--- config.mk ---
export PLATFORM = ihp-sg13g2
export DESIGN_NAME = hex_scan_display_flat
export DESIGN_NICKNAME = d
export VERILOG_FILES = /design/src/rtl/seg_pkg.sv /design/src/rtl/hex_scan_display_if.sv /design/src/rtl/seg_hex_font.sv /design/src/rtl/hex_scan_display.sv /design/src/flat_wrapper.sv
export SDC_FILE = /design/constraint.sdc
export NUM_CORES = 1
export LEC_CHECK = 0
export BUFFER_PORTS_ARGS = -buffer_cell sg13g2_buf_4
export CAP_MARGIN = 20
export CORE_ASPECT_RATIO = 0.8
export CORE_MARGIN = 22
export CORE_UTILIZATION = 35
export DETAILED_ROUTE_END_ITERATION = 10
export HOLD_SLACK_MARGIN = 0.08
export PLACE_DENSITY = 0.56
export SETUP_SLACK_MARGIN = 0.15
export SLEW_MARGIN = 20
export SYNTH_ARGS = -nofsm -noshare
export SYNTH_HDL_FRONTEND = slang
export SYNTH_SLANG_ARGS = --single-unit
--- constraint.sdc ---
create_clock -name clk -period 4.7 [get_ports clk]
set_input_delay 0.94 -clock clk [delete_from_list [all_inputs] [get_ports clk]]
set_output_delay 0.94 -clock clk [all_outputs]
set_load 0.01 [all_outputs]
--- src/rtl/seg_pkg.sv ---
`default_nettype none
// ============================================================================
//  Module      : seg_pkg
//  Description : Shared types and constants for the multiplexed hex display:
//                scan FSM state encoding, active-low 7-segment font table,
//                blank pattern and maximum digit count.
//  Revision    : 1.0 - initial release
// ============================================================================
package seg_pkg;

    // Largest supported digit count and the matching digit-index width
    localparam int MAX_DIGITS = 8;
    localparam int IDX_W      = 3;

    // All segments off (active-low), decimal point included
    localparam logic [7:0] SEG_BLANK = 8'hFF;

    // Scan controller states
    typedef enum logic [1:0] {
        IDLE = 2'd0,
        ON   = 2'd1,
        GAP  = 2'd2
    } scan_state_e;

    // Active-low glyphs, bit order {a,b,c,d,e,f,g}, indexed by nibble value
    localparam logic [6:0] SEG_FONT [16] = '{
        7'b0000001,  // 0
        7'b1001111,  // 1
        7'b0010010,  // 2
        7'b0000110,  // 3
        7'b1001100,  // 4
        7'b0100100,  // 5
        7'b0100000,  // 6
        7'b0001111,  // 7
        7'b0000000,  // 8
        7'b0001100,  // 9
        7'b0001000,  // A
        7'b1100000,  // b
        7'b0110001,  // C
        7'b1000010,  // d
        7'b0110000,  // E
        7'b0111000   // F
    };

    // Full segment byte {a..g, dp} for a nibble and an active-high dp request
    function automatic logic [7:0] seg_encode(input logic [3:0] nibble, input logic dp);
        return {SEG_FONT[nibble], ~dp};
    endfunction

endpackage
`default_nettype wire

--- src/rtl/hex_scan_display_if.sv ---
`default_nettype none
// ============================================================================
//  Module      : hex_scan_display_if
//  Description : Bundle of the display controller's data/control inputs and
//                its segment/anode outputs. The master side feeds the value
//                to show; the slave side is the scan controller.
//  Revision    : 1.0 - initial release
// ============================================================================
interface hex_scan_display_if #(
    parameter int N_DIGITS = 8
);
    logic                  en;
    logic [4*N_DIGITS-1:0] num;
    logic [N_DIGITS-1:0]   dp;
    logic [N_DIGITS-1:0]   digit_en;
    logic                  load;
    logic [7:0]            seg;
    logic [N_DIGITS-1:0]   anode;
    logic                  frame_done;

    modport master (
        output en, num, dp, digit_en, load,
        input  seg, anode, frame_done
    );

    modport slave (
        input  en, num, dp, digit_en, load,
        output seg, anode, frame_done
    );
endinterface
`default_nettype wire

--- src/rtl/seg_hex_font.sv ---
`default_nettype none
// ============================================================================
//  Module      : seg_hex_font
//  Description : Combinational hex nibble + decimal point to active-low
//                segment byte {a,b,c,d,e,f,g,dp}.
//  Revision    : 1.0 - initial release
// ============================================================================
module seg_hex_font
    import seg_pkg::*;
(
    input  wire  [3:0] i_nibble,
    input  wire        i_dp,
    output logic [7:0] o_seg
);

    // Table lookup of the glyph with the dp bit appended
    always_comb begin
        o_seg = seg_encode(i_nibble, i_dp);
    end

endmodule
`default_nettype wire

--- src/rtl/hex_scan_display.sv ---
`default_nettype none
// ============================================================================
//  Module      : hex_scan_display
//  Description : Time-multiplexed hex display driver. Each digit is driven
//                for ON_CYCLES clocks followed by GAP_CYCLES all-off clocks.
//                New values are staged in a pending buffer and promoted to
//                the displayed (shadow) buffer only at frame boundaries.
//                Optional macro SEG_LZ_BLANK_EN blanks leading zero digits.
//  Revision    : 1.0 - initial release
// ============================================================================
module hex_scan_display
    import seg_pkg::*;
#(
    parameter int N_DIGITS   = 8,
    parameter int ON_CYCLES  = 100000,
    parameter int GAP_CYCLES = 1000
) (
    input  wire               clk,
    input  wire               rst_n,
    hex_scan_display_if.slave bus
);

    localparam int CNT_MAX_A = (ON_CYCLES > 2) ? ON_CYCLES : 2;
    localparam int CNT_MAX   = (GAP_CYCLES > CNT_MAX_A) ? GAP_CYCLES : CNT_MAX_A;
    localparam int CNT_W     = $clog2(CNT_MAX);
    localparam logic [CNT_W-1:0] ON_LAST  = CNT_W'(ON_CYCLES - 1);
    localparam logic [CNT_W-1:0] GAP_LAST = CNT_W'((GAP_CYCLES > 0) ? GAP_CYCLES - 1 : 0);
    localparam logic [IDX_W-1:0] LAST_IDX = IDX_W'(N_DIGITS - 1);
    localparam bit               HAS_GAP  = (GAP_CYCLES > 0);

    scan_state_e           state_q, state_d;
    logic [IDX_W-1:0]      idx_q, idx_d;
    logic [CNT_W-1:0]      cnt_q, cnt_d;
    logic [4*N_DIGITS-1:0] pend_num_q, pend_num_d;
    logic [N_DIGITS-1:0]   pend_dp_q, pend_dp_d;
    logic [4*N_DIGITS-1:0] shad_num_q, shad_num_d;
    logic [N_DIGITS-1:0]   shad_dp_q, shad_dp_d;
    logic [7:0]            seg_q, seg_d;
    logic [N_DIGITS-1:0]   anode_q, anode_d;

    logic                  w_slot_end;
    logic                  w_frame_done;
    logic [3:0]            w_nibble;
    logic                  w_dp;
    logic                  w_lz_blank;
    logic [7:0]            w_font_seg;
`ifdef SEG_LZ_BLANK_EN
    logic                  w_hi_zero;
`endif

    // State, buffers and registered pin drivers; reset blanks the pins at once
    always_ff @(posedge clk or negedge rst_n) begin
        if (!rst_n) begin
            state_q    <= IDLE;
            idx_q      <= '0;
            cnt_q      <= '0;
            pend_num_q <= '0;
            pend_dp_q  <= '0;
            shad_num_q <= '0;
            shad_dp_q  <= '0;
            seg_q      <= SEG_BLANK;
            anode_q    <= '1;
        end else begin
            state_q    <= state_d;
            idx_q      <= idx_d;
            cnt_q      <= cnt_d;
            pend_num_q <= pend_num_d;
            pend_dp_q  <= pend_dp_d;
            shad_num_q <= shad_num_d;
            shad_dp_q  <= shad_dp_d;
            seg_q      <= seg_d;
            anode_q    <= anode_d;
        end
    end

    // Scan sequencing, buffer staging and frame wrap detection
    always_comb begin
        state_d      = state_q;
        idx_d        = idx_q;
        cnt_d        = cnt_q;
        pend_num_d   = pend_num_q;
        pend_dp_d    = pend_dp_q;
        shad_num_d   = shad_num_q;
        shad_dp_d    = shad_dp_q;
        w_slot_end   = 1'b0;
        w_frame_done = 1'b0;

        if (bus.load) begin
            pend_num_d = bus.num;
            pend_dp_d  = bus.dp;
        end

        if (!bus.en) begin
            // Disable overrides everything; the pending buffer survives
            state_d = IDLE;
            idx_d   = '0;
            cnt_d   = '0;
        end else begin
            case (state_q)
                IDLE: begin
                    state_d    = ON;
                    idx_d      = '0;
                    cnt_d      = '0;
                    shad_num_d = pend_num_d;
                    shad_dp_d  = pend_dp_d;
                end
                ON: begin
                    if (cnt_q == ON_LAST) begin
                        if (HAS_GAP) begin
                            state_d = GAP;
                            cnt_d   = '0;
                        end else begin
                            w_slot_end = 1'b1;
                        end
                    end else begin
                        cnt_d = cnt_q + CNT_W'(1);
                    end
                end
                GAP: begin
                    if (cnt_q == GAP_LAST) begin
                        w_slot_end = 1'b1;
                    end else begin
                        cnt_d = cnt_q + CNT_W'(1);
                    end
                end
                default: begin
                    state_d = IDLE;
                end
            endcase

            if (w_slot_end) begin
                state_d = ON;
                cnt_d   = '0;
                if (idx_q == LAST_IDX) begin
                    // Frame wrap: promote pending (including a same-cycle load)
                    idx_d        = '0;
                    w_frame_done = 1'b1;
                    shad_num_d   = pend_num_d;
                    shad_dp_d    = pend_dp_d;
                end else begin
                    idx_d = idx_q + IDX_W'(1);
                end
            end
        end
    end

    // Select the nibble/dp of the digit that will be lit after this edge
    always_comb begin
        w_nibble   = 4'h0;
        w_dp       = 1'b0;
        w_lz_blank = 1'b0;
        for (int i = 0; i < N_DIGITS; i++) begin
            if (idx_d == IDX_W'(i)) begin
                w_nibble = shad_num_d[4*i +: 4];
                w_dp     = shad_dp_d[i];
            end
        end
`ifdef SEG_LZ_BLANK_EN
        // A digit is blank when it and every higher digit are zero with no dp;
        // digit 0 is never visited here so it always shows
        w_hi_zero = 1'b1;
        for (int i = N_DIGITS - 1; i >= 1; i--) begin
            w_hi_zero = w_hi_zero & (shad_num_d[4*i +: 4] == 4'h0) & ~shad_dp_d[i];
            if (idx_d == IDX_W'(i)) begin
                w_lz_blank = w_hi_zero;
            end
        end
`endif
    end

    seg_hex_font u_font (
        .i_nibble (w_nibble),
        .i_dp     (w_dp),
        .o_seg    (w_font_seg)
    );

    // Next pin values; outputs are lit only in ON, anode gated by digit_en
    always_comb begin
        seg_d   = SEG_BLANK;
        anode_d = '1;
        if (state_d == ON) begin
            seg_d = w_lz_blank ? SEG_BLANK : w_font_seg;
            for (int i = 0; i < N_DIGITS; i++) begin
                if ((idx_d == IDX_W'(i)) && bus.digit_en[i]) begin
                    anode_d[i] = 1'b0;
                end
            end
        end
    end

    assign bus.seg        = seg_q;
    assign bus.anode      = anode_q;
    assign bus.frame_done = w_frame_done;

endmodule
`default_nettype wire
--- src/flat_wrapper.sv ---
// flat-port wrapper written by rule: the top's interface ports become plain ports
module hex_scan_display_flat import seg_pkg::*;
#(
    parameter int N_DIGITS   = 8,
    parameter int ON_CYCLES  = 100000,
    parameter int GAP_CYCLES = 1000
)
  (clk, rst_n, bus_en, bus_num, bus_dp, bus_digit_en, bus_load, bus_seg, bus_anode, bus_frame_done);
  hex_scan_display_if #(.N_DIGITS(N_DIGITS)) bus_i ();
  input  wire clk;
  input  wire rst_n;
  input wire logic [$bits(bus_i.en)-1:0] bus_en;
  input wire logic [$bits(bus_i.num)-1:0] bus_num;
  input wire logic [$bits(bus_i.dp)-1:0] bus_dp;
  input wire logic [$bits(bus_i.digit_en)-1:0] bus_digit_en;
  input wire logic [$bits(bus_i.load)-1:0] bus_load;
  output wire logic [$bits(bus_i.seg)-1:0] bus_seg;
  output wire logic [$bits(bus_i.anode)-1:0] bus_anode;
  output wire logic [$bits(bus_i.frame_done)-1:0] bus_frame_done;
  assign bus_i.en = bus_en;
  assign bus_i.num = bus_num;
  assign bus_i.dp = bus_dp;
  assign bus_i.digit_en = bus_digit_en;
  assign bus_i.load = bus_load;
  assign bus_seg = bus_i.seg;
  assign bus_anode = bus_i.anode;
  assign bus_frame_done = bus_i.frame_done;
  hex_scan_display #(.N_DIGITS(N_DIGITS), .ON_CYCLES(ON_CYCLES), .GAP_CYCLES(GAP_CYCLES)) u_core (.clk(clk), .rst_n(rst_n), .bus(bus_i));
endmodule
==> results of run 1 <==
logic make-up after synthesis:
family / after synthesis
muxes: 81
buffers and inverters: 64
AOI/OAI and AO/OA: 72
and+or+nand+nor: 142
DFF: 118
xor gates and xnor gates: 13
layout by cell type (no fill, tap or decap), types with 5 or more instances in the layout:
master,count
nor4_1,6
xnor2_1,8
buf_16,16
mux2_1,80
a21oi_1,23
and3_1,7
dfrbpq_1,118
and2_1,5
or3_1,5
nand2_1,27
a22oi_1,13
buf_4,68
xor2_1,5
nand3_1,16
buf_1,44
buf_8,33
a221oi_1,7
nor2_1,31
o21ai_1,26
nor3_1,9
inv_1,38
nand2b_1,6
nand4_1,12
synthesized netlist by cell type (2+ instances only):
cell	count
nor3_2	2
a21oi_1	23
nand4_1	12
and4_1	4
o21ai_1	26
or4_1	3
nand2b_1	6
and2_1	5
xnor2_1	8
nand2_1	27
and3_1	7
inv_1	28
buf_8	5
mux2_1	80
buf_4	4
a21oi_2	2
a221oi_1	7
a22oi_1	13
buf_1	19
or3_1	5
or2_1	4
xor2_1	5
nand3_1	16
dfrbpq_1	118
nor4_1	6
nor3_1	9
buf_2	7
nor2b_1	3
nor2_1	31
cell type report:
| cell class | count | area [um2] |
|---|---|---|
| clock buffer | 49 | 1500 |
| clock inverter | 10 | 54.4 |
| fill | 1587 | 15300 |
| inverter | 29 | 160 |
| multi-input combinational | 308 | 3730 |
| sequential | 118 | 5780 |
| timing repair buffer | 112 | 1310 |
metrics by stage:
| step | total power (uW) | util | instance area, um2 | instances | hold slack, ns |
|---|---|---|---|---|---|
| 2_1_floorplan | 1650 | - | 10000 | 490 | 0.273 |
| 6_report | 3150 | 0.449 | 12500 | 626 | 0.300 |
| 5_1_grt | 3240 | 0.449 | 12500 | 626 | 0.321 |
| 3_5_place_dp | 1740 | 0.394 | 11000 | 567 | 0.297 |
| 4_1_cts | 3160 | 0.449 | 12500 | 626 | 0.303 |
| 3_3_place_gp | 1730 | 0.394 | 11000 | 567 | 0.288 |
metal layers:
metal   up-vias  part of all wire  track usage
Metal5        -            0.0018            0
Metal4        2             0.020      0.00210
Metal3       75              0.50        0.109
Metal2     1901              0.47        0.130
Metal1     2080                 -            -
how the worst max path moves through the flow:
stage,startpoint,to,slack (ns),cells past startpoint
finish,bus_en,u_core.bus.seg[6],1.69,13
global route,bus_en,u_core.bus.seg[4],1.45,13
CTS,bus_en,u_core.bus.seg[7],1.72,13
detailed placement,bus_en,u_core.bus.seg[7],1.33,13
global placement,bus_en,u_core.bus.seg[7],1.43,13
floorplan,bus_en,u_core.bus.seg[5],2.18,13
sequential cells by signal, indices dropped and copies added (netlist names):
register           cells
u_core.pend_num_q     32
u_core.bus.anode       8
u_core.bus.seg         8
u_core.shad_num_q     32
u_core.pend_dp_q       8
u_core.shad_dp_q       8
u_core.state_q         2
u_core.idx_q           3
u_core.cnt_q          17
worst reg2reg max path: cells and delay by family, from the launching register on:
family                 cells  stage delay [ns]
XOR/XNOR                   1             0.09
AO/OA/AOI/OAI              2             0.24
multiplexers               1             0.22
AND/OR/NAND/NOR            6             1.28
buffers and inverters      3             0.69
flip-flops                 1             0.20
where the power goes:
| part | internal (uW) | switching (uW) | total, uW |
|---|---|---|---|
| registers | 1480 | 21.4 | 1500 |
| logic | 116 | 109 | 225 |
| clock network | 1010 | 404 | 1420 |
==> flow_summary.toml, run 1 <==
[detailed_routing]
wl_metal3_um = 10000
route.detailed.drc = 0
viasPerCell = 6.48
metal2_length_um = 9450
wl_per_cell_um = 31.8
wl_um = 19900
dr.pass1.iters = 4
drtIter0Drc = 157
wl_metal4_um = 389
drtAntennaViolNets = 0
vias = 4058

[floorplanning]
core-area_um2 = 27900
n_tap_cell = 0
fp.dieW_um = 233
dieHeight_um = 196
start_util = 0.360
boundaryPins = 69
row_count = 39
die-area_um2 = 45600

[yosys]
synth_compound_area_frac = 0.0726
syn_inst = 490
synth_xor_area_frac = 0.0188
yosysTopAreaCell = "dfrbpq_1"
synth_comb_area_leader = "multiplexers"
netlist-cell-type-count = 34
syn_nets = 542
ys_warn_count = 1
yosysTopAreaCellShare = 0.576
yosysSeqAreaShare = 0.576
netlist_area_um2 = 10000
synth-simple-area-share = 0.131
synthFlopType = "dfrbpq_1"
yosys-top-cells-area = "dfrbpq_1 (58%), mux2_1 (14%), o21ai_1 (2.3%)"
muxShareOfSynthArea = 0.148
ys_seq_elements = 118
syn_area_per_cell_um2 = 20.5

[clock_network]
cts_tree = "done"
cts-buffers-inserted = 49
cts_buffer_depth = 3
path_clk_slew_ns = 0.02
cts_setup_buffers = 0
cts_root_buffer = "buf_8"
clk_latency_ns = 0.37
htreeDepth = 5
cts_hold_buf = 0
cts.sinks = 118
cts.repair.resized = 0

[critical_path]
path_max_fanout = 8
crit_buf_inv = 4
timing.rr.start = "u_core.cnt_q[15]"
cp-end-kind = "flip-flop"
cp_cell_sequence = "buf_4, nand4_1, or4_1, nand2_2, buf_1, buf_1, mux2_1, a22oi_1, nand4_1, buf_1, nor2_1, xnor2_1, a221oi_1"
cp_data_arrival_time_ns = 3.22
path_class = "input port to flip-flop"
r2r_end = "u_core.bus.seg[6]"
cpMostUsedCell = "buf_1"
critPathSlowestCell = "nand4_1"
worst_r2r_path_depth = 13
r2r_slack_ns = 1.81
start_kind = "input port"
slowest_delay_ns = 0.32
critPathTopFamily = "simple AND/OR/NAND/NOR gates"
required_ns = 4.91

[sta]
drv_fanout = 1
hold_viol_final = 0
clock_skew_ns = 0.0123
slew_violations = 0
setup_violations = 0
tns_ns = 0
fin_crit_ns = 3.01
max_freq_mhz = 332
layout_worst_path_cycle_share = 0.640
rsz0062_at_grt = "false"
setup_slack_ns = 1.69
worst_slew_pin_slew_ns = 0.535
slew_headroom = 0.787

[cells_and_area]
drive_gt1_frac = 0.198
diodes = 0
syn_to_final_growth_pct = 24.8
fin_nets = 670

[grt]
gr-total-overflow = 0
antenna_found_initial = 0
grtUsageTotal = 0.0599
grt_first_pass_wirelength_um = 31000
grt_start_max_net_pins = 17
grt_pass1_vias = 4456

[placed_design]
gp_congestion = 0.533
pre_cts_slack_ns = 1.33
dp.final_hpwl_um = 14800
numPortBuffers = 68

[run_status]
violations = "fanout limit"
run_status = "finished with violations"

[job]
max_cap_violations = 0

[worst_hold_path]
min_path_type = "flip-flop to flip-flop"
min-delay-start = "u_core.cnt_q[1]"
hold_depth = 2
min_to = "u_core.cnt_q[1]"

[power]
vdd_ir_drop_max_mv = 2.66
powerDensity_nw_per_um2 = 251
p_leak_uw = 1.06
Note: power is estimated with default switching activity, not from simulation.
==> run 2, diff against run 1 <==
==> constraint.sdc (replaced) <==
create_clock -name clk -period 2.8 [get_ports clk]
set_input_delay 0.56 -clock clk [delete_from_list [all_inputs] [get_ports clk]]
set_output_delay 0.56 -clock clk [all_outputs]
set_load 0.01 [all_outputs]
==> run 2 against run 1 <==
Against the previous run:
- the flow still finishes with violations (fanout limit)
- sequential power is 69% higher
- combinational power is 73% higher
- non-clock buffer count is 11 higher
- clock power is 66% higher
- register-to-register slack worse by 1.5 ns
- critical path type is now flip-flop to flip-flop
==> flow_summary.toml, run 2 (synthesized netlist as in run 1, its figures left out) <==
[run_status]
run_status = "finished with violations"
violations = "fanout limit"

[sta]
layout_worst_path_cycle_share = 0.882
drv_fanout = 1
setup_violations = 0
rsz0062_at_grt = "false"
slew_violations = 0
tns_ns = 0
clock_skew_ns = 0.00829
max_freq_mhz = 405
fin_crit_ns = 2.47
slew_headroom = 0.824
worst_slew_pin_slew_ns = 0.441
hold_viol_final = 0

[clock_network]
cts_root_buffer = "buf_8"
cts_tree = "done"
cts-buffers-inserted = 49
path_clk_slew_ns = 0.02
cts.sinks = 118
cts_buffer_depth = 3
cts_hold_buf = 0
htreeDepth = 5
clk_latency_ns = 0.37

[floorplanning]
dieHeight_um = 196
n_tap_cell = 0
start_util = 0.360
boundaryPins = 69
core-area_um2 = 27900
fp.dieW_um = 233
die-area_um2 = 45600
row_count = 39

[cells_and_area]
fin_nets = 681
syn_to_final_growth_pct = 25.8
finish.utilization = 0.453
top_regs = "u_core.pend_num_q x32, u_core.shad_num_q x32, u_core.cnt_q x17"
diodes = 0
final_common_cell = "dfrbpq_1"
drive_gt1_frac = 0.209
most-common-layout-cells = "dfrbpq_1 (118), mux2_1 (80), buf_4 (70)"
final_cells = 637

[power]
powerDensity_nw_per_um2 = 418
p_leak_uw = 1.05
power_uw = 5280
vdd_ir_drop_max_mv = 8.26

[placed_design]
gp_congestion = 0.534
numPortBuffers = 68
dp_cells = 573
dp.final_hpwl_um = 15200

[detailed_routing]
dr.pass1.iters = 4
wl_per_cell_um = 31.2
drtIter0Drc = 212
viasPerCell = 6.41
route.detailed.drc = 0
vias = 4084
wl_um = 19900
drtAntennaViolNets = 0

[grt]
grt_start_max_net_pins = 17
gr-total-overflow = 0
antenna_found_initial = 0
grt_first_pass_wirelength_um = 31000
grtUsageTotal = 0.0596
grt_pass1_vias = 4507

[critical_path]
start_kind = "flip-flop"
path_class = "flip-flop to flip-flop"
cp_data_arrival_time_ns = 2.70
cp-end-kind = "flip-flop"
path_max_fanout = 8
required_ns = 3.03

[worst_hold_path]
min_path_type = "flip-flop to flip-flop"

[job]
max_cap_violations = 0
[run 2: cell count changes in the layout (fill, tap and decap cells not counted), sizes merged]
cell / delta
buf: +11
[run 2: routing by layer]
metal	up-vias	wire (um)	track usage
Metal5	-	17	0
Metal2	1865	9330	0.130
Metal1	2117	-	-
Metal4	2	565	0.00115
Metal3	100	9970	0.109
[run 2: area by class of cell]
type | instances | area [um2]
repair buffers | 123 | 1410
multi-input cells | 308 | 3730
fillers | 1587 | 15200
flip-flops and latches | 118 | 5780
clock buffers | 49 | 1500
clock inverters | 10 | 54.4
inverters | 29 | 160
[run 2: what timing repair did]
item                                    in CTS  in global routing
endpoints found under the setup margin       0                  5
setup buffers                                0                  5
gates resized for setup                      0                  1
[run 2: worst paths after layout]
path	from	endpoint	slack, ns	cells after the start
worst max-delay path	u_core.cnt_q[14]	u_core.bus.seg[7]	0.33	13
worst min-delay path	u_core.cnt_q[1]	u_core.cnt_q[1]	0.29	2
worst max register to register	u_core.cnt_q[14]	u_core.bus.seg[7]	0.33	13
worst min register to register	u_core.cnt_q[1]	u_core.cnt_q[1]	0.29	2
max in group asynchronous	rst_n	u_core.pend_num_q[5]	1.62	4
min in group asynchronous	rst_n	u_core.bus.seg[6]	0.39	1
[run 2: per-stage QoR]
step	instance area (um2)	hold slack, ns	setup slack, ns
2_1_floorplan	10000	0.273	0.661
5_1_grt	12600	0.318	0.151
6_report	12600	0.294	0.332
4_1_cts	12600	0.293	0.196
3_5_place_dp	11000	0.287	0.0997
3_3_place_gp	11000	0.288	0.160
[run 2: power breakdown]
part | switching, uW | internal, uW
Sequential | 36.5 | 2490
Combinational | 184 | 206
Clock | 662 | 1700
[run 2: worst max-delay path: stages (launching register included)]
cell and delay (ns):
dfrbpq_1 0.21, or4_1 0.25, or2_1 0.19, or4_1 0.30, nand2_2 0.08, buf_2 0.13
buf_2 0.16, mux2_1 0.20, a221oi_1 0.20, and4_1 0.19, buf_2 0.14, nand3_1 0.14
o21ai_1 0.07, a21oi_1 0.08
==> run 3, diff against run 2 <==
--- a/config.mk
+++ b/config.mk
@@ -5,6 +5,7 @@
 export SDC_FILE = /design/constraint.sdc
 export NUM_CORES = 1
 export LEC_CHECK = 0
+export ABC_AREA = 1
 export BUFFER_PORTS_ARGS = -buffer_cell sg13g2_buf_4
 export CAP_MARGIN = 20
 export CORE_ASPECT_RATIO = 0.8
@@ -13,7 +14,7 @@
 export DETAILED_ROUTE_END_ITERATION = 10
 export HOLD_SLACK_MARGIN = 0.08
 export PLACE_DENSITY = 0.56
-export SETUP_SLACK_MARGIN = 0.15
+export SETUP_SLACK_MARGIN = 0.02
 export SLEW_MARGIN = 20
 export SYNTH_ARGS = -nofsm -noshare
 export SYNTH_HDL_FRONTEND = slang
==> constraint.sdc (replaced) <==
create_clock -name clk -period 2.4 [get_ports clk]
set_input_delay 0.48 -clock clk [delete_from_list [all_inputs] [get_ports clk]]
set_output_delay 0.48 -clock clk [all_outputs]
set_load 0.01 [all_outputs]
==> run 3 against run 2 <==
Against the previous run:
- the run still ends with fanout limit unresolved
- fmax grew 17%
- largest cell class unchanged
- flip-flop and latch count is the same
- critical path type unchanged
- combinational power grew 21%
==> flow_summary.toml, run 3 <==
[run_status]
run_status = "finished with violations"
violations = "fanout limit"

[clock_network]
cts_setup_buffers = 0
path_clk_slew_ns = 0.02
htreeDepth = 5
clk_latency_ns = 0.36
cts_hold_buf = 0
cts-buffers-inserted = 49
cts.repair.resized = 0
cts_tree = "done"
cts_buffer_depth = 3
cts.sinks = 118
cts_root_buffer = "buf_8"

[grt]
gr-total-overflow = 0
grtUsageTotal = 0.0600
grt_start_max_net_pins = 17
antenna_found_initial = 0
grt_first_pass_wirelength_um = 34100
grt_pass1_vias = 5287

[cells_and_area]
diodes = 0
final_common_cell = "nand2_1"
most-common-layout-cells = "nand2_1 (148), inv_1 (119), dfrbpq_1 (118)"
drive_gt1_frac = 0.206
fillers = 1953
top_regs = "u_core.pend_num_q x32, u_core.shad_num_q x32, u_core.cnt_q x17"
syn_to_final_growth_pct = 23.7
fin_nets = 951

[sta]
layout_worst_path_cycle_share = 0.876
tns_ns = 0
worst_slew_pin_slew_ns = 0.289
slew_violations = 0
hold_viol_final = 0
clock_skew_ns = 0.00451
setup_violations = 0
slew_headroom = 0.885
rsz0062_at_grt = "false"
fin_crit_ns = 2.10
max_freq_mhz = 475
drv_fanout = 1

[placed_design]
gp_congestion = 0.488
dp.final_hpwl_um = 16300
numPortBuffers = 68

[power]
powerDensity_nw_per_um2 = 444
vdd_ir_drop_max_mv = 7.12
power_uw = 6130
p_leak_uw = 1.20

[floorplanning]
dieHeight_um = 204
core-area_um2 = 31600
row_count = 42
fp.dieW_um = 244
die-area_um2 = 49600
boundaryPins = 69
n_tap_cell = 0
start_util = 0.353

[detailed_routing]
wl_metal4_um = 250
vias = 4858
drtIter0Drc = 138
metal2_length_um = 11500
wl_um = 21500
wl_metal3_um = 9800
dr.pass1.iters = 4
wl_per_cell_um = 23.8
viasPerCell = 5.36
route.detailed.drc = 0
drtAntennaViolNets = 0

[yosys]
ys_seq_elements = 118
syn_inst = 752
syn_area_per_cell_um2 = 14.8
yosysSeqAreaShare = 0.518
yosysTopAreaCellShare = 0.518
synth.most_common_cell = "nand2_1"
netlist_area_um2 = 11200
yosysTopAreaCell = "dfrbpq_1"
ys_top_cells_by_count = "nand2_1 (148), dfrbpq_1 (118), inv_1 (109)"
synthFlopType = "dfrbpq_1"
netlist-cell-type-count = 28
ys_warn_count = 1
yosys-top-cells-area = "dfrbpq_1 (52%), nand2_1 (9.6%), nor2_1 (7.0%)"
syn_nets = 804

[critical_path]
crit_start = "u_core.cnt_q[1]"
cpMostUsedCell = "nor2_2"
slowest_delay_ns = 0.21
critPathTopFamily = "simple AND/OR/NAND/NOR gates"
cp_cell_sequence = "nand3_1, nor2_2, nand2b_2, nor2_2, nand3_1, buf_2, buf_1, buf_1, nand3_1, nand2_1, nand2_2, inv_1, nor2_2, nand2_2, nor2_2, nor2_2, nand2_2, nand3_1, nor2b_1"
crit_buf_inv = 4
cp_data_arrival_time_ns = 2.34
start_kind = "flip-flop"
cp-end-kind = "flip-flop"
timing.rr.start = "u_core.cnt_q[1]"
path_max_fanout = 8
critPathSlowestCell = "nand3_1"
required_ns = 2.64
path_class = "flip-flop to flip-flop"

[worst_hold_path]
min-delay-start = "bus_digit_en[3]"
min_path_type = "input port to flip-flop"

[job]
max_cap_violations = 0
[run 3: layer usage]
metal,track usage,share of wire,vias up
Metal1,-,-,2706
Metal2,0.139,0.53,2100
Metal3,0.104,0.45,52
Metal4,0,0.012,0
Metal5,0,0,-
[run 3: layout make-up]
type,count,area (um2),area share
sequential,118,5780,0.419
multi-input combinational,499,4470,0.324
inverter,111,608,0.0440
timing repair buffer,120,1390,0.101
clock inverter,10,54.4,0.00394
clock buffer,49,1500,0.109
[run 3: final timing paths]
check                                   endpoint  slack [ns]  depth (start not counted)
max                            u_core.bus.seg[6]        0.30                         19
min                          u_core.bus.anode[3]        0.28                          2
max reg2reg                    u_core.bus.seg[6]        0.30                         19
min reg2reg                      u_core.cnt_q[2]        0.31                          2
max in group asynchronous  u_core.pend_num_q[14]        1.42                          4
min in group asynchronous  u_core.shad_num_q[12]        0.34                          1
[run 3: cell families after synthesis]
kind of cell           Yosys count  synth area share
AND/OR/NAND/NOR                443             0.335
multiplexers                    22            0.0358
flip-flops                     118             0.518
AO/OA/AOI/OAI                   34            0.0299
buffers and inverters          135            0.0817
[run 3: where the power goes]
group | internal, uW | total [uW] | switching [uW]
logic | 210 | 469 | 259
clock network | 1980 | 2760 | 773
registers | 2870 | 2910 | 34.4
[run 3: stage by stage]
step / hold slack, ns / utilization / instances / instance area, um2 / setup slack, ns
floorplan: 0.282 / - / 752 / 11200 / 0.612
global placement: 0.300 / 0.387 / 848 / 12200 / 0.278
detailed placement: 0.305 / 0.387 / 848 / 12200 / 0.254
CTS: 0.255 / 0.437 / 907 / 13800 / 0.287
global route: 0.244 / 0.437 / 907 / 13800 / 0.0539
finish: 0.278 / 0.437 / 907 / 13800 / 0.296
